[src/rtl/piso_pkg.sv]
// Shared types and constants for the PISO shifter.
// The PISO_PARITY_EN macro appends one even-parity bit to every frame.
package piso_pkg;

    typedef enum logic {
        IDLE  = 1'b0,
        SHIFT = 1'b1
    } state_e;

`ifdef PISO_PARITY_EN
    localparam int PARITY_BITS = 1;
`else
    localparam int PARITY_BITS = 0;
`endif

    // Bits needed to count down from n-1 to 0; never less than one bit.
    function automatic int cnt_width(input int n);
        return (n < 2) ? 1 : $clog2(n);
    endfunction

endpackage

[src/rtl/piso_bit_counter.sv]
// Loadable down-counter with a zero flag. It tracks the bits left in a frame.
// Load takes priority over decrement, and the count saturates at zero.
module piso_bit_counter
    import piso_pkg::*;
#(
    parameter int WIDTH = 8,
    localparam int CNT_W = cnt_width(WIDTH)
) (
    input  logic             clk,
    input  logic             reset_n,
    input  logic             load,
    input  logic             dec,
    input  logic [CNT_W-1:0] load_val,
    output logic             is_zero
);

    logic [CNT_W-1:0] cnt_q;
    logic [CNT_W-1:0] cnt_d;

    always_comb begin
        cnt_d = cnt_q;
        if (load) begin
            cnt_d = load_val;
        end else if (dec && (cnt_q != '0)) begin
            cnt_d = cnt_q - CNT_W'(1);
        end
    end

    always_ff @(posedge clk or negedge reset_n) begin
        if (!reset_n) begin
            cnt_q <= '0;
        end else begin
            cnt_q <= cnt_d;
        end
    end

    assign is_zero = (cnt_q == '0);

endmodule

[src/rtl/piso_shifter_ctrl.sv]
// Parallel-in/serial-out shifter with a valid/ready load, a frame-done pulse and back-to-back frames.
// Defining PISO_PARITY_EN appends an even-parity bit after the data bits.
module piso_shifter_ctrl
    import piso_pkg::*;
#(
    parameter int   WIDTH      = 8,
    parameter bit   LSB_FIRST  = 1'b0,
    parameter logic IDLE_LEVEL = 1'b0
) (
    input  logic             clk,
    input  logic             reset_n,
    input  logic             in_valid,
    output logic             in_ready,
    input  logic [WIDTH-1:0] in_data,
    input  logic             shift_en,
    output logic             ser_out,
    output logic             ser_valid,
    output logic             busy,
    output logic             done
);

    localparam int FRAME_BITS = WIDTH + PARITY_BITS;
    localparam int CNT_W      = cnt_width(FRAME_BITS);
    localparam logic [CNT_W-1:0] LAST_IDX = CNT_W'(FRAME_BITS - 1);

    // The parity bit sits at the tail end, so it reaches the head after the data bits.
    function automatic logic [FRAME_BITS-1:0] load_word(input logic [WIDTH-1:0] d);
`ifdef PISO_PARITY_EN
        if (LSB_FIRST) begin
            return {^d, d};
        end else begin
            return {d, ^d};
        end
`else
        return d;
`endif
    endfunction

    function automatic logic head_bit(input logic [FRAME_BITS-1:0] sr);
        return LSB_FIRST ? sr[0] : sr[FRAME_BITS-1];
    endfunction

    function automatic logic [FRAME_BITS-1:0] shift_once(input logic [FRAME_BITS-1:0] sr);
        return LSB_FIRST ? (sr >> 1) : (sr << 1);
    endfunction

    state_e                state_q, state_d;
    logic [FRAME_BITS-1:0] sr_q, sr_d;
    logic                  ser_out_q, ser_out_d;
    logic                  cnt_load, cnt_dec, cnt_zero;
    logic                  rdy_c, done_c;

    piso_bit_counter #(
        .WIDTH(FRAME_BITS)
    ) u_bit_counter (
        .clk     (clk),
        .reset_n (reset_n),
        .load    (cnt_load),
        .dec     (cnt_dec),
        .load_val(LAST_IDX),
        .is_zero (cnt_zero)
    );

    always_comb begin
        state_d  = state_q;
        sr_d     = sr_q;
        cnt_load = 1'b0;
        cnt_dec  = 1'b0;
        rdy_c    = 1'b0;
        done_c   = 1'b0;

        unique case (state_q)
            IDLE: begin
                rdy_c = 1'b1;
                if (in_valid) begin
                    sr_d     = load_word(in_data);
                    cnt_load = 1'b1;
                    state_d  = SHIFT;
                end
            end
            SHIFT: begin
                if (shift_en) begin
                    if (cnt_zero) begin
                        // Last bit consumed: the same edge may load the next word.
                        done_c = 1'b1;
                        rdy_c  = 1'b1;
                        if (in_valid) begin
                            sr_d     = load_word(in_data);
                            cnt_load = 1'b1;
                        end else begin
                            sr_d    = '0;
                            state_d = IDLE;
                        end
                    end else begin
                        sr_d    = shift_once(sr_q);
                        cnt_dec = 1'b1;
                    end
                end
            end
            default: begin
                state_d = IDLE;
            end
        endcase

        ser_out_d = (state_d == SHIFT) ? head_bit(sr_d) : IDLE_LEVEL;
    end

    always_ff @(posedge clk or negedge reset_n) begin
        if (!reset_n) begin
            state_q   <= IDLE;
            sr_q      <= '0;
            ser_out_q <= IDLE_LEVEL;
        end else begin
            state_q   <= state_d;
            sr_q      <= sr_d;
            ser_out_q <= ser_out_d;
        end
    end

    assign in_ready  = rdy_c & reset_n;
    assign done      = done_c;
    assign busy      = (state_q == SHIFT);
    assign ser_valid = busy;
    assign ser_out   = ser_out_q;

endmodule

[config.mk]
export PLATFORM = asap7
export DESIGN_NAME = piso_shifter_ctrl
export DESIGN_NICKNAME = d
export VERILOG_FILES = /design/src/rtl/piso_pkg.sv /design/src/rtl/piso_bit_counter.sv /design/src/rtl/piso_shifter_ctrl.sv
export SDC_FILE = /design/constraint.sdc
export NUM_CORES = 1
export LEC_CHECK = 0
export BUFFER_PORTS_ARGS = -buffer_cell BUFx2_ASAP7_75t_R
export CAP_MARGIN = 20
export CORE_MARGIN = 3
export CORE_UTILIZATION = 50
export CORNER = BC
export CTS_BUF_LIST = BUFx4_ASAP7_75t_R BUFx8_ASAP7_75t_R
export CTS_CLUSTER_DIAMETER = 15
export DETAILED_ROUTE_END_ITERATION = 6
export PLACE_DENSITY = 0.86
export SYNTH_ARGS = -nofsm -noshare
export SYNTH_HDL_FRONTEND = slang
export SYNTH_SLANG_ARGS = --single-unit
[constraint.sdc]
# times in ps, capacitances in fF
create_clock -name clk -period 450 [get_ports clk]
set_input_delay 22.5 -clock clk [delete_from_list [all_inputs] [get_ports clk]]
set_output_delay 22.5 -clock clk [all_outputs]
set_load 1 [all_outputs]
[asap7_excerpts/config.mk]
# Excerpt of asap7/config.mk
# The design's config.mk overrides what is set with ?=.
export DONT_USE_CELLS          = *x1p*_ASAP7* *xp*_ASAP7*
export DONT_USE_CELLS          += SDF* ICG*
export IO_PLACER_H             ?= M4
export IO_PLACER_V             ?= M5
export MIN_ROUTING_LAYER       ?= M2
export MIN_CLK_ROUTING_LAYER   ?= M4
export MAX_ROUTING_LAYER       ?= M7
[asap7_excerpts/tech.lef]
# Excerpt of asap7/lef/asap7_tech_1x_201209.lef
LAYER M2
  TYPE ROUTING ;
  DIRECTION HORIZONTAL ;
  WIDTH 0.018 ;
  PITCH 0.045 0.036 ;
END M2
LAYER M3
  TYPE ROUTING ;
  DIRECTION VERTICAL ;
  PITCH 0.036 ;
  WIDTH 0.018 ;
END M3
LAYER M4
  TYPE ROUTING ;
  DIRECTION HORIZONTAL ;
  PITCH 0.048 ;
  WIDTH 0.024 ;
END M4
LAYER M5
  TYPE ROUTING ;
  DIRECTION VERTICAL ;
  PITCH 0.048 ;
  WIDTH 0.024 ;
END M5
LAYER M6
  TYPE ROUTING ;
  DIRECTION HORIZONTAL ;
  PITCH 0.064 ;
  WIDTH 0.032 ;
END M6
LAYER M7
  TYPE ROUTING ;
  DIRECTION VERTICAL ;
  PITCH 0.064 ;
  WIDTH 0.032 ;
  TYPE ROUTING ;
  DIRECTION VERTICAL ;
END M7
# Excerpt of asap7/lef/asap7sc7p5t_28_R_1x_220121a.lef
SITE asap7sc7p5t
  CLASS CORE ;
  SIZE 0.054 BY 0.270 ;
END asap7sc7p5t
[asap7_excerpts/setRC.tcl]
# Excerpt of asap7/setRC.tcl
# Resistance in kohm and capacitance in fF, per um of wire. Final timing uses extracted values instead.
set_layer_rc -layer M2 -resistance 4.62311E-02 -capacitance 1.84542E-01
set_layer_rc -layer M3 -resistance 3.63251E-02 -capacitance 1.53955E-01
set_layer_rc -layer M4 -resistance 2.03083E-02 -capacitance 1.89434E-01
set_layer_rc -layer M5 -resistance 1.93005E-02 -capacitance 1.71593E-01
set_layer_rc -layer M6 -resistance 1.18619E-02 -capacitance 1.76146E-01
set_layer_rc -layer M7 -resistance 1.25311E-02 -capacitance 1.47030E-01
set_wire_rc -signal -resistance 3.23151E-02 -capacitance 1.73323E-01
set_wire_rc -clock -resistance 5.13971E-02 -capacitance 1.44549E-01
[asap7_excerpts/cells.lib]
/* Excerpt of the cell library that the flow read, with its values unchanged. Cells: for some kinds
   of gate, the type with the most instances after synthesis of the first run. Some cells of the
   worst setup path after synthesis of the first run are included. Delay tables are given for some
   arcs of that path, cut to the rows and columns near its slews and loads. Where several tables fit
   an arc's edges, the slowest sets its delay; tables that set no delay on this path are left out.
   All files have the units and conditions of the first. Everything else is left out. */
/* asap7/lib/NLDM/asap7sc7p5t_AO_RVT_FF_nldm_211120.lib.gz */
library (asap7sc7p5t_AO_RVT_FF_nldm_211120) {
  delay_model : table_lookup;
  capacitive_load_unit (1,ff);
  leakage_power_unit : "1pW";
  time_unit : "1ps";
  voltage_unit : "1V";
  nom_temperature : 0;
  nom_voltage : 0.77;
  operating_conditions (PVT_0P77V_0C) {
    process : 1;
    temperature : 0;
    voltage : 0.77;
  }
  lu_table_template (delay_template_7x7_x1) {
    variable_1 : input_net_transition;
    variable_2 : total_output_net_capacitance;
  }
  cell (AO21x2_ASAP7_75t_R) {
    area : 0.10206;
    pin (Y) {
      direction : output;
      function : "(A1 * A2) + (B)";
      max_capacitance : 92.16;
      timing () {
        related_pin : "A2";
        timing_sense : positive_unate;
        timing_type : combinational;
        cell_fall (delay_template_7x7_x1) {
          index_1 ("10, 20, 40");
          index_2 ("2.88, 5.76");
          values ( \
            "20.5338, 24.6547", \
            "23.5467, 27.6445", \
            "28.4088, 32.6052" \
          );
        }
      }
    }
    pin (A1) {
      direction : input;
      capacitance : 0.619635;
    }
    pin (A2) {
      direction : input;
      capacitance : 0.635558;
    }
    pin (B) {
      direction : input;
      capacitance : 0.635811;
    }
  }
  cell (AO222x2_ASAP7_75t_R) {
    area : 0.17496;
    leakage_power () {
      value : 140.366;
    }
    pin (Y) {
      direction : output;
      function : "(A1 * A2) + (B1 * B2) + (C1 * C2)";
      max_capacitance : 92.16;
      timing () {
        related_pin : "A2";
        timing_sense : positive_unate;
        timing_type : combinational;
        when : "(A1 * B1 * !B2 * C1 * !C2)";
        cell_fall (delay_template_7x7_x1) {
          index_1 ("5, 10");
          index_2 ("1.44, 2.88");
          values ( \
            "31.2587, 34.398", \
            "32.3345, 35.4821" \
          );
        }
      }
    }
    pin (A1) {
      direction : input;
      capacitance : 0.612009;
    }
    pin (A2) {
      direction : input;
      capacitance : 0.577875;
    }
    pin (B1) {
      direction : input;
      capacitance : 0.608173;
    }
    pin (B2) {
      direction : input;
      capacitance : 0.561761;
    }
    pin (C1) {
      direction : input;
      capacitance : 0.652363;
    }
    pin (C2) {
      direction : input;
      capacitance : 0.609353;
    }
  }
}
/* asap7/lib/NLDM/asap7sc7p5t_INVBUF_RVT_FF_nldm_220122.lib.gz */
library (asap7sc7p5t_INVBUF_RVT_FF_nldm_211120) {
  cell (INVx1_ASAP7_75t_R) {
    area : 0.04374;
    leakage_power () {
      value : 32.6162;
    }
    pin (Y) {
      direction : output;
      function : "!A";
      max_capacitance : 46.08;
    }
    pin (A) {
      direction : input;
      capacitance : 0.683716;
    }
  }
}
/* asap7/lib/NLDM/asap7sc7p5t_SIMPLE_RVT_FF_nldm_211120.lib.gz */
library (asap7sc7p5t_SIMPLE_RVT_FF_nldm_250407) {
  lu_table_template (delay_template_7x7) {
    variable_1 : input_net_transition;
    variable_2 : total_output_net_capacitance;
  }
  cell (AND2x4_ASAP7_75t_R) {
    area : 0.1458;
    pin (Y) {
      direction : output;
      function : "(A * B)";
      max_capacitance : 184.32;
      timing () {
        related_pin : "B";
        timing_sense : positive_unate;
        timing_type : combinational;
        cell_fall (delay_template_7x7) {
          index_1 ("10, 20");
          index_2 ("2.88, 5.76, 11.52");
          values ( \
            "15.0591, 17.2763, 21.0805", \
            "18.1853, 20.4022, 24.2237" \
          );
        }
      }
    }
    pin (A) {
      direction : input;
      capacitance : 1.12829;
    }
    pin (B) {
      direction : input;
      capacitance : 1.0873;
    }
  }
  cell (AND3x4_ASAP7_75t_R) {
    area : 0.20412;
    pin (Y) {
      direction : output;
      function : "(A * B * C)";
      max_capacitance : 184.32;
      timing () {
        related_pin : "A";
        timing_sense : positive_unate;
        timing_type : combinational;
        cell_fall (delay_template_7x7) {
          index_1 ("20, 40, 80");
          index_2 ("2.88, 5.76, 11.52");
          values ( \
            "21.9966, 24.4454, 28.5564", \
            "27.5416, 30.0981, 34.3032", \
            "35.4011, 38.1602, 42.5561" \
          );
        }
      }
    }
    pin (A) {
      direction : input;
      capacitance : 1.08526;
    }
    pin (B) {
      direction : input;
      capacitance : 1.04071;
    }
    pin (C) {
      direction : input;
      capacitance : 1.07619;
    }
  }
  cell (NAND2x1_ASAP7_75t_R) {
    area : 0.08748;
    cell_leakage_power : 73.0228;
    leakage_power () {
      value : 73.0228;
    }
    pin (Y) {
      direction : output;
      function : "(!A) + (!B)";
      max_capacitance : 46.08;
    }
    pin (A) {
      direction : input;
      capacitance : 1.07898;
    }
    pin (B) {
      direction : input;
      capacitance : 1.08055;
    }
  }
}
/* asap7/lib/NLDM/asap7sc7p5t_SEQ_RVT_FF_nldm_220123.lib */
library (asap7sc7p5t_SEQ_RVT_FF_nldm_220123) {
  lu_table_template (delay_template_7x7) {
    variable_1 : input_net_transition;
    variable_2 : total_output_net_capacitance;
  }
  cell (DFFASRHQNx1_ASAP7_75t_R) {
    area : 0.37908;
    leakage_power () {
      value : 190.671;
    }
    pin (QN) {
      direction : output;
      function : "IQN";
      max_capacitance : 46.08;
      timing () {
        related_pin : "CLK";
        timing_sense : non_unate;
        timing_type : rising_edge;
        cell_fall (delay_template_7x7) {
          index_1 ("5, 10, 20");
          index_2 ("1.44, 2.88, 5.76");
          values ( \
            "40.4407, 46.7566, 56.3899", \
            "41.9779, 48.2945, 57.9249", \
            "44.7739, 51.0991, 60.73" \
          );
        }
      }
    }
    pin (CLK) {
      direction : input;
      capacitance : 0.503152;
    }
    pin (D) {
      direction : input;
      capacitance : 0.623429;
    }
    pin (RESETN) {
      direction : input;
      capacitance : 0.802909;
    }
    pin (SETN) {
      direction : input;
      capacitance : 1.16446;
    }
    ff (IQN,IQNN) {
      clear : "!SETN";
      clocked_on : "CLK";
      next_state : "!D";
      preset : "!RESETN";
    }
  }
}
== The excerpt's cells in the synthesized netlist of the first run ==
{| class="wikitable"
|+ Instances and area
! cell !! count !! area of all instances (um^2)
|-
| DFFASRHQNx1 || 13 || 4.928
|-
| INVx1 || 12 || 0.525
|-
| AO222x2 || 6 || 1.050
|-
| NAND2x1 || 5 || 0.437
|-
| AND3x4 || 1 || 0.204
|-
| AND2x4 || 1 || 0.146
|-
| AO21x2 || 1 || 0.102
|-
| other types (19) || 26 || 2.654
|-
| total || 65 || 10.046
|}

== Worst setup path after synthesis of the first run, arc by arc ==
Ideal clock, no wire load.

* Path type: reg-to-reg
* Clock arrival at the launching flip-flop: 0.0 ps

{| class="wikitable"
|+ Arcs
! cell !! timing arc !! edge in and out !! input transition (ps) !! load (fF) !! arc delay (ps)
|-
| DFFASRHQNx1 || CLK -> QN || rise -> fall || 0.0 || 4.08 || 49.2
|-
| AND3x4 || A -> Y || fall -> fall || 32.5 || 4.31 || 26.7
|-
| AO21x2 || A2 -> Y || fall -> fall || 10.9 || 4.26 || 22.8
|-
| AND2x4 || B -> Y || fall -> fall || 15.0 || 4.76 || 18.1
|-
| AO222x2 || A2 -> Y || fall -> fall || 9.4 || 0.62 || 30.4
|}

* Data arrival time: 147.2 ps
* Data required time: 444.1 ps
* Setup slack: 296.9 ps

==> out/results.md, run 1 <==
| Result | This run |
|:---|:---|
| CP Class | flop to output port |
| Post-cts resize count | 0 |
| Vias/cell | 5.976 |
| Detailed placement HPWL | 169.4 µm |
| M3 Routed Length | 108 µm |
| Netlist cell types | 26 |
| Register bit count reported by yosys | 13 |
| Proportion of netlist area held by the largest area contributor | 0.4906 |
| Area Overhead vs Synth | 27.28% |
| DR pass1 iterations | 3 |
| Post-synthesis xor/xnor area fraction | 0 |
| Register share of total power | 0.426 |
| Area of all sequential standard cells | 4.928 µm² |
| Static Leak | 6.066 nW |
| Number of setup violations in the final report | 0 |
| Drc violations | 0 |
| Fin crit share | 0.4383 |
| Internal power | 0.1229 mW |
| Avg Inst Size Synth | 0.1546 µm² |
| Worst clock skew | 1.692 ps |
| Worst VDD drop | 4042 µV |
| Maximum buffer depth of the clock tree | 2 |
| Share of layout cells above drive strength 1 | 0.3789 |
| Number of port buffers | 16 |
| Reg-to-reg setup timing slack | 287 ps |
| Area taken by multi-input logic gates | 4.243 µm² |
| Cell type with the highest aggregate area in the netlist | DFFASRHQNx1 |
| Main area contributors after synthesis | DFFASRHQNx1 49%, AO222x2 10%, INVx1 5.2%, NAND2x1 4.4%, AND3x1 3.5% |
| Worst-Skew Late Latency | 37 ps |
| Global routing usage summed across all routing layers | 0.02515 |
| Library cell used as clock root buffer | BUFx4 |
| Worst slew slack as a fraction of its limit | 0.7688 |
| Highest clock rate | 5.070 GHz |
| FF-to-FF End | sr_q[1] |
| Max_cap viols | 0 |
| Failing checks | hold timing |
| Violation count after the first detailed-route iteration | 22 |
| Total Nets Final | 108 |
| Placement Setup Slack | 289.2 ps |
| Length of routed M4 wiring | 31 µm |
| Cells after DPL | 120 |
| Share of async-settable or async-resettable flops after synthesis | 1.000 |
| Filler cells | 87 |
| Top-count cell post-synth | DFFASRHQNx1 |
| Min setup slack post-route | 252.8 ps |
| Logic pwr share | 0.380 |
| Die outline height | 10.48 µm |
| Primary FF master, synth | DFFASRHQNx1 |
| Synth warn | 1 |
| TritonCTS clock tree | done |
| Fraction of the yosys area taken by sequential cells | 0.4906 |
| Core area | 17.93 µm² |
| Power Dens Cells | 14390 nW/µm² |
| Startpoint of the lowest-slack register-to-register path | u_bit_counter.cnt_q[1] |
| Required time reported for the critical path endpoint | 428 ps |
| Reg clk slew, reported paths | 13 ps |
| Total Routed Length | 215 µm |
| Share of the synthesized area in compound gates (AO/OA/AOI/OAI) | 0.2192 |
| Startpoint type of the worst setup path | flop |
| Post-route M2 wirelength | 62 µm |
| Number of H-tree branching levels | 1 |
| Number of hold violations in the final report | 1 |
| GP Congestion | 0.4990 |
| Post-route total power | 0.1840 mW |
| Final core utilization | 0.7130 |
| IO Count | 17 |
| Total net switching power | 0.06109 mW |
| Die width | 10.48 µm |
| Switch share | 0.3321 |
| Data arrival at the endpoint of the critical path | 175 ps |
| Worst Path Max Fanout | 5 |
| Transition time of the tightest slew-check pin | 73.97 ps |
| Worst-case reg-to-reg path depth | 4 |
| Global-route wire length before repair | 349 µm |
| Number of cells in the finished layout apart from fillers | 125 |
| Post-Synthesis Cells | 65 |
| Number of buffers created by CTS | 3 |
| Share of power burned in the clock network | 0.194 |
| Max-slew violations | 0 |
| Final min period | 197.2 ps |
| Number of vias after detailed routing | 747 |
| Routed len/inst | 1.720 µm |
| CTS hold repair buffers | 1 |
| CP Capture Type | output port |
| Die Outline Area | 109.9 µm² |
| Adder-cell share of the synthesized area | 0 |
| Starting Density | 0.5602 |
| Setup repair after global routing missed its margin | no |
| Placement row count | 15 |
| Aggregate negative setup slack | 0 ps |
| Main combinational cell family by area after synthesis | compound AO/OA/AOI/OAI gates |
| Post-CTS Setup Repair Bufs | 0 |
| Min-delay worst type | input pin to async pin |
| Number of diodes added for antenna fixing | 0 |
| Antenna viol nets, final | 0 |
| Netlist area before placement | 10.05 µm² |
| Area fraction in and, or, nand and nor cells after synthesis | 0.2032 |
| Via count of the first global-routing pass | 700 |
| Top cell types by occurrence after synthesis | 13 x DFFASRHQNx1, 12 x INVx1, 6 x AO222x2, 5 x NAND2x1, 4 x AND3x1 |
| Grt ovf | 0 |
| Result of the run | finished with violations |
| Pin count of the biggest net entering global routing | 15 |
| WHS | -0.5079 ps |
| Sinks on Clock Net | 13 |
## worst max-delay path, stage by stage, from the launching register on
cell	delay, ps
DFFASRHQNx1	52
AND3x4	31
AO21x2	24
AND2x2	17
BUFx2	14
## cells by family (layout without fill, tap and decap cells)
family | after synthesis | after routing
and+or+nand+nor | 20 | 20
AOI/OAI and AO/OA | 16 | 16
buffers and inverters | 15 | 33
DFF | 13 | 13
other | 1 | 13
## cells in the final DEF, fill, tap and decap left out
cell,instances
DFFASRHQNx1,13
AO222x2,6
OR3x2,1
AND3x1,4
AO21x1,2
AO21x2,1
NAND2x1,5
TIEHIx1,13
NOR3x1,1
OR3x1,1
AND3x4,1
BUFx4,4
OAI21x1,1
BUFx2,17
AND2x4,1
OA211x2,1
AND2x2,1
OR2x2,1
AOI22x1,1
AO32x1,1
NOR2x1,2
OA21x2,2
AOI211x1,1
OR4x1,2
INVx1,12
## worst max path at each step
stage	from	to	cells past startpoint
after floorplan	u_bit_counter.cnt_q[2]	sr_q[1]	4
after global placement	u_bit_counter.cnt_q[1]	sr_q[3]	4
after detailed placement	u_bit_counter.cnt_q[1]	sr_q[1]	4
after CTS	u_bit_counter.cnt_q[1]	in_ready	4
after global routing	u_bit_counter.cnt_q[1]	in_ready	4
final	u_bit_counter.cnt_q[1]	in_ready	4
## registers in the layout, summed over array words and instances, names as in the netlist
name / cells
busy: 1
sr_q: 8
u_bit_counter.cnt_q: 3
ser_out: 1
## per-stage QoR
stage	instance area (µm²)	hold slack, ps
4_1_cts	12.79	0.6328
3_5_place_dp	12.31	27.17
6_report	12.79	-0.5079
3_3_place_gp	12.31	27.16
5_1_grt	12.79	0.3655
2_1_floorplan	10.57	5.597
## power groups by stage
stage          combinational (mW)  clock [mW]  sequential (mW)
3_3_place_gp               0.0684           0           0.0790
5_1_grt                    0.0736      0.0367           0.0797
2_1_floorplan              0.0602           0           0.0760
4_1_cts                    0.0698      0.0354           0.0785
6_report                   0.0699      0.0357           0.0784
3_5_place_dp               0.0690           0           0.0793
## area by class of cell
type / count / share of cell area
Multi-Input combinational cell: 36 / 0.3318
Clock buffer: 4 / 0.03193
Timing Repair Buffer: 17 / 0.09692
Tie cell: 13 / 0.04447
Tap cell: 30 / 0.06841
Inverter: 12 / 0.04105
Sequential cell: 13 / 0.3854
## per-layer routing
layer / vias to the layer above / part of all wire / global-route usage
M1: 276 / - / -
M2: 397 / 0.29 / 0.04643
M3: 57 / 0.50 / 0.04665
M4: 17 / 0.14 / 0.01923
M5: 0 / 0.065 / 0.01170
M6: 0 / 0 / 0
M7: - / 0 / 0
(Power assumes the default switching activity.)
==> run 2: changes to the inputs <==
==> constraint.sdc (replaced) <==
# times in ps, capacitances in fF
create_clock -name clk -period 210 [get_ports clk]
set_input_delay 10.5 -clock clk [delete_from_list [all_inputs] [get_ports clk]]
set_output_delay 10.5 -clock clk [all_outputs]
set_load 1 [all_outputs]
==> out/results.md, run 2 (same netlist as run 1, synthesis figures left out) <==
| Result | This run | Change |
|:---|:---|:---|
| Result of the run | finished, final reports clean | was finished with violations |
| Starting Density | 0.5602 | unchanged |
| Core area | 17.93 µm² | unchanged |
| Static Leak | 6.522 nW | was 6.066 nW |
| Max_cap viols | 0 | unchanged |
| Worst clock skew | 1.128 ps | was 1.692 ps |
| Min-delay worst type | input pin to async pin | unchanged |
| Power Dens Cells | 29470 nW/µm² | was 14390 nW/µm² |
| Reg clk slew, reported paths | 13 ps | about the same |
| Placement row count | 15 | unchanged |
| Most frequent cells in the layout | 27 x BUFx2, 13 x DFFASRHQNx1, 13 x TIEHIx1 | was 17 x BUFx2, 13 x DFFASRHQNx1, 13 x TIEHIx1 |
| Crit path buf inv count | 1 | unchanged |
| Post-CTS Setup Repair Bufs | 0 | unchanged |
| Number of hold violations in the final report | 0 | was 1 |
| Final core utilization | 0.7537 | was 0.7130 |
| Leading cell type in the layout, fill and taps excluded | BUFx2 | unchanged |
| Registers with the most flip-flops | sr_q x8, u_bit_counter.cnt_q x3 | unchanged |
| Via count of the first global-routing pass | 749 | was 700 |
| GP Congestion | 0.5045 | was 0.4990 |
| Fin crit share | 0.8831 |  |
| Routed len/inst | 1.667 µm | was 1.720 µm |
| Data arrival at the endpoint of the critical path | 175 ps | about the same |
| Total Routed Length | 225 µm | was 215 µm |
| Number of setup violations in the final report | 0 | unchanged |
| Pin count of the biggest net entering global routing | 14 | was 15 |
| Final min period | 185.4 ps |  |
| Highest clock rate | 5.392 GHz |  |
| TritonCTS clock tree | done | unchanged |
| Required time reported for the critical path endpoint | 200 ps | was 428 ps |
| Worst VDD drop | 8858 µV | was 4042 µV |
| Number of diodes added for antenna fixing | 0 | unchanged |
| Aggregate negative setup slack | 0 ps | unchanged |
| Number of port buffers | 16 | unchanged |
| Sinks on Clock Net | 13 | unchanged |
| Number of H-tree branching levels | 1 | unchanged |
| Setup repair after global routing missed its margin | no | unchanged |
| Worst Path Max Fanout | 5 | unchanged |
| Peak per-stage delay on the critical path | 52 ps | about the same |
| Die width | 10.48 µm | unchanged |
| Grt ovf | 0 | unchanged |
| Startpoint type of the worst setup path | flop | unchanged |
| IO Count | 17 | unchanged |
| Crit path max-delay cell type | DFFASRHQNx1 | unchanged |
| Library cell used as clock root buffer | BUFx4 | unchanged |
| Total Nets Final | 118 | was 108 |
| Worst-Skew Late Latency | 36 ps | was 37 ps |
| Number of vias after detailed routing | 788 | was 747 |
| Die Outline Area | 109.9 µm² | unchanged |
| DR pass1 iterations | 2 | was 3 |
| Antenna viol nets, final | 0 | unchanged |
| Cell area after placement | 12.31 µm² | unchanged |
| Die outline height | 10.48 µm | unchanged |
| Flip-flop count of the largest register after layout | 8 | unchanged |
| Global-route wire length before repair | 360 µm | was 349 µm |
| Vias/cell | 5.837 | was 5.976 |
| Drc violations | 0 | unchanged |
| Detailed placement HPWL | 170.6 µm | was 169.4 µm |
| Worst slew slack as a fraction of its limit | 0.7753 | was 0.7688 |
| Share of layout cells above drive strength 1 | 0.4381 | was 0.3789 |
| Max-slew violations | 0 | unchanged |
| Global routing usage summed across all routing layers | 0.02641 | was 0.02515 |
| Category of cells accounting for the largest share of critical-path delay | flip-flops | unchanged |
| Maximum buffer depth of the clock tree | 2 | unchanged |
| Violation count after the first detailed-route iteration | 46 | was 22 |
| Filler cells | 92 | was 87 |
| Area Overhead vs Synth | 34.54% | was 27.28% |
| CP Class | flop to output port | unchanged |
| Biggest register | sr_q | unchanged |
| Transition time of the tightest slew-check pin | 71.91 ps | was 73.97 ps |
| Cell-by-cell trace of the critical path | AND3x4, AO21x2, AND2x2, BUFx2 | unchanged |
| Summed area of non-filler cells in the final layout | 13.52 µm² | was 12.79 µm² |
| CP Capture Type | output port | unchanged |
| Number of buffers created by CTS | 3 | unchanged |
[run 2: layer usage]
| layer | up-vias | routed length (µm) | GRT usage |
|---|---|---|---|
| M7 | - | 0 | 0 |
| M6 | 0 | 0 | 0 |
| M5 | 0 | 23 | 0.01829 |
| M4 | 17 | 29 | 0.01959 |
| M3 | 58 | 102 | 0.04610 |
| M2 | 417 | 68 | 0.04743 |
| M1 | 296 | - | - |
[run 2: tightest hold or removal path, stage by stage]
cell and delay [ps]:
BUFx2 10, BUFx2 13, BUFx2 26
[run 2: cell type report]
cell class              instances  area [µm²]  area share
flip-flops and latches         13       4.928      0.3646
multi-input cells              36       4.243      0.3139
repair buffers                 27       1.968      0.1456
well taps                      30      0.8748     0.06472
tie cells                      13      0.5686     0.04207
inverters                      12      0.5249     0.03883
clock buffers                   4      0.4082     0.03020
[run 2: where the power goes]
group | leakage (nW) | switching [mW] | internal (mW)
Clock | 0.304 | 0.0306 | 0.0453
Combinational | 4.78 | 0.0700 | 0.0839
Sequential | 1.44 | 0.0309 | 0.138
[run 2: path summary, 6_finish.rpt]
check	cells past startpoint	endpoint	slack [ps]	startpoint
worst max-delay path	4	in_ready	25	u_bit_counter.cnt_q[1]
worst min-delay path	3	sr_q[4]	1	reset_n
worst max register to register	4	sr_q[5]	47	u_bit_counter.cnt_q[1]
worst min register to register	1	u_bit_counter.cnt_q[2]	48	u_bit_counter.cnt_q[2]
max in group asynchronous	3	u_bit_counter.cnt_q[2]	198	reset_n
min in group clk	3	sr_q[2]	2	in_data[2]
[run 2: repair_timing]
action | 4_1_cts | 5_1_grt
gates resized for setup | 0 | 0
hold endpoints to repair | 22 | 0
hold buffers | 11 | 0
[run 2: stage by stage]
step | worst slack, ps | instances | total power, mW | hold WS, ps
finish | 24.55 | 135 | 0.3984 | 1.219
global route | 20.93 | 135 | 0.4104 | 1.191
CTS | 25.32 | 135 | 0.3977 | 1.288
detailed placement | 49.40 | 120 | 0.3183 | 15.12
global placement | 50.60 | 120 | 0.3158 | 15.16
floorplan | 56.87 | 77 | 0.2920 | -6.404
==> run 3: changes to the inputs <==
--- a/config.mk
+++ b/config.mk
@@ -8,12 +8,12 @@
 export BUFFER_PORTS_ARGS = -buffer_cell BUFx2_ASAP7_75t_R
 export CAP_MARGIN = 20
 export CORE_MARGIN = 3
-export CORE_UTILIZATION = 50
+export CORE_UTILIZATION = 55
 export CORNER = BC
 export CTS_BUF_LIST = BUFx4_ASAP7_75t_R BUFx8_ASAP7_75t_R
 export CTS_CLUSTER_DIAMETER = 15
 export DETAILED_ROUTE_END_ITERATION = 6
-export PLACE_DENSITY = 0.86
+export PLACE_DENSITY = 0.92
 export SYNTH_ARGS = -nofsm -noshare
 export SYNTH_HDL_FRONTEND = slang
 export SYNTH_SLANG_ARGS = --single-unit
==> out/results.md, run 3 (same netlist as run 1, synthesis figures left out) <==
| Result | This run | Change |
|:---|:---|:---|
| Number of H-tree branching levels | 1 | unchanged |
| Core area | 15.92 µm² | was 17.93 µm² |
| Startpoint type of the worst setup path | flop | unchanged |
| Cell area after placement | 12.25 µm² | was 12.31 µm² |
| Internal power | 0.2670 mW | was 0.2669 mW |
| M3 Routed Length | 113 µm | was 102 µm |
| Fin crit share | 0.8823 | was 0.8831 |
| Number of buffers created by CTS | 3 | unchanged |
| Worst Path Max Fanout | 5 | unchanged |
| Reg-to-reg setup timing slack | 46 ps | was 47 ps |
| Maximum buffer depth of the clock tree | 2 | unchanged |
| Flip-flop count of the largest register after layout | 8 | unchanged |
| Setup repair after global routing missed its margin | no | unchanged |
| Final min period | 185.3 ps | was 185.4 ps |
| Crit path buf inv count | 1 | unchanged |
| Biggest register | sr_q | unchanged |
| Max_cap viols | 0 | unchanged |
| Crit path max-delay cell type | DFFASRHQNx1 | unchanged |
| Sinks on Clock Net | 13 | unchanged |
| Required time reported for the critical path endpoint | 200 ps | about the same |
| Global routing usage summed across all routing layers | 0.02674 | was 0.02641 |
| TritonCTS clock tree | done | unchanged |
| Detailed placement HPWL | 165.1 µm | was 170.6 µm |
| Total net switching power | 0.1310 mW | was 0.1314 mW |
| Cells after DPL | 118 | was 120 |
| CP Class | flop to output port | unchanged |
| WHS | 1.334 ps | was 1.219 ps |
| Violation count after the first detailed-route iteration | 23 | was 46 |
| Reg clk slew, reported paths | 13 ps | about the same |
| Category of cells accounting for the largest share of critical-path delay | flip-flops | unchanged |
| Die Outline Area | 105.5 µm² | was 109.9 µm² |
| Share of power burned in the clock network | 0.188 | was 0.190 |
| Length of routed M4 wiring | 30 µm | was 29 µm |
| Cell-by-cell trace of the critical path | AND3x4, AO21x2, AND2x2, BUFx2 | unchanged |
| Worst-Skew Late Latency | 36 ps | about the same |
| Power Dens Cells | 29580 nW/µm² | was 29470 nW/µm² |
| Via count of the first global-routing pass | 738 | was 749 |
| GP Congestion | 0.4938 | was 0.5045 |
| Die width | 10.27 µm | was 10.48 µm |
| Total Nets Final | 118 | unchanged |
| Number of hold violations in the final report | 0 | unchanged |
| Result of the run | finished, final reports clean | unchanged |
| Highest clock rate | 5.397 GHz | was 5.392 GHz |
| Summed area of non-filler cells in the final layout | 13.46 µm² | was 13.52 µm² |
| Logic pwr share | 0.390 | was 0.386 |
| Number of port buffers | 16 | unchanged |
| Register share of total power | 0.423 | about the same |
| Most frequent cells in the layout | 27 x BUFx2, 13 x DFFASRHQNx1, 13 x TIEHIx1 | unchanged |
| Placement row count | 14 | was 15 |
| Number of diodes added for antenna fixing | 0 | unchanged |
| Min-delay worst type | input pin to async pin | unchanged |
| Switch share | 0.3292 | was 0.3299 |
| Max-slew violations | 0 | unchanged |
| Aggregate negative setup slack | 0 ps | unchanged |
| Drc violations | 0 | unchanged |
| Number of setup violations in the final report | 0 | unchanged |
| Worst VDD drop | 9935 µV | was 8858 µV |
| Post-CTS Setup Repair Bufs | 0 | unchanged |
| Post-route total power | 0.3980 mW | was 0.3984 mW |
| Number of cells in the finished layout apart from fillers | 133 | was 135 |
| Peak per-stage delay on the critical path | 52 ps | about the same |
| Die outline height | 10.27 µm | was 10.48 µm |
| Pin count of the biggest net entering global routing | 14 | unchanged |
| Vias/cell | 5.940 | was 5.837 |
| Static Leak | 6.522 nW | unchanged |
| Grt ovf | 0 | unchanged |
| Routed len/inst | 1.714 µm | was 1.667 µm |
| Antenna viol nets, final | 0 | unchanged |
| Transition time of the tightest slew-check pin | 72.58 ps | was 71.91 ps |
| Worst slew slack as a fraction of its limit | 0.7732 | was 0.7753 |
| CP Capture Type | output port | unchanged |
| Worst clock skew | 1.469 ps | was 1.128 ps |
| Global-route wire length before repair | 358 µm | was 360 µm |
| Total Routed Length | 228 µm | was 225 µm |
| Starting Density | 0.6310 | was 0.5602 |
| Leading cell type in the layout, fill and taps excluded | BUFx2 | unchanged |
| Post-route M2 wirelength | 62 µm | was 68 µm |
| Number of vias after detailed routing | 790 | was 788 |
| Share of layout cells above drive strength 1 | 0.4381 | unchanged |
| Data arrival at the endpoint of the critical path | 175 ps | about the same |
| IO Count | 17 | unchanged |
| Area Overhead vs Synth | 33.96% | was 34.54% |
| DR pass1 iterations | 4 | was 2 |
| Registers with the most flip-flops | sr_q x8, u_bit_counter.cnt_q x3 | unchanged |
| Library cell used as clock root buffer | BUFx4 | unchanged |
[run 3: cell counts in the layout (fill, tap and decap cells not counted)]
Identical to the previous run, type by type.
[run 3: worst paths after layout]
| check | cells after the start | start | to |
|---|---|---|---|
| min in group clk | 3 | in_data[2] | sr_q[2] |
| max in group asynchronous | 3 | reset_n | sr_q[1] |
| setup / recovery | 4 | u_bit_counter.cnt_q[1] | in_ready |
| setup reg to reg | 4 | u_bit_counter.cnt_q[2] | sr_q[4] |
| hold reg to reg | 1 | u_bit_counter.cnt_q[2] | u_bit_counter.cnt_q[2] |
| hold / removal | 3 | reset_n | u_bit_counter.cnt_q[2] |
[run 3: cell type report]
class / instances / area, µm²
inverter: 12 / 0.5249
fill: 68 / 2.464
clock buffer: 4 / 0.4082
tap: 28 / 0.8165
sequential: 13 / 4.928
multi-input combinational: 36 / 4.243
timing repair buffer: 27 / 1.968
tie: 13 / 0.5686
[run 3: tightest hold or removal path, stage by stage]
cell and delay (ps):
BUFx2 10, BUFx2 13, BUFx2 26
[run 3: timing repair]
action                                 CTS  global route
endpoints found under the hold margin   21             0
hold buffers                            11             0
gates resized for setup                  0             0
[run 3: metal layers]
layer,part of all wire,global-route usage,vias up
M1,-,-,296
M2,0.27,0.04351,404
M3,0.50,0.05169,67
M4,0.13,0.01811,23
M5,0.096,0.01862,0
M6,0,0,0
M7,0,0,-
[run 3: power by group through the flow]
stage	clock network, mW	logic, mW	registers (mW)
floorplan	0	0.129	0.163
global placement	0	0.146	0.169
detailed placement	0	0.147	0.170
CTS	0.0751	0.154	0.168
global route	0.0778	0.162	0.170
finish	0.0748	0.155	0.168
[run 3: stage by stage]
step,utilization,worst slack [ps]
floorplan,-,56.87
global placement,0.7692,50.42
detailed placement,0.7692,49.92
CTS,0.8452,25.77
global route,0.8452,21.44
finish,0.8452,24.71
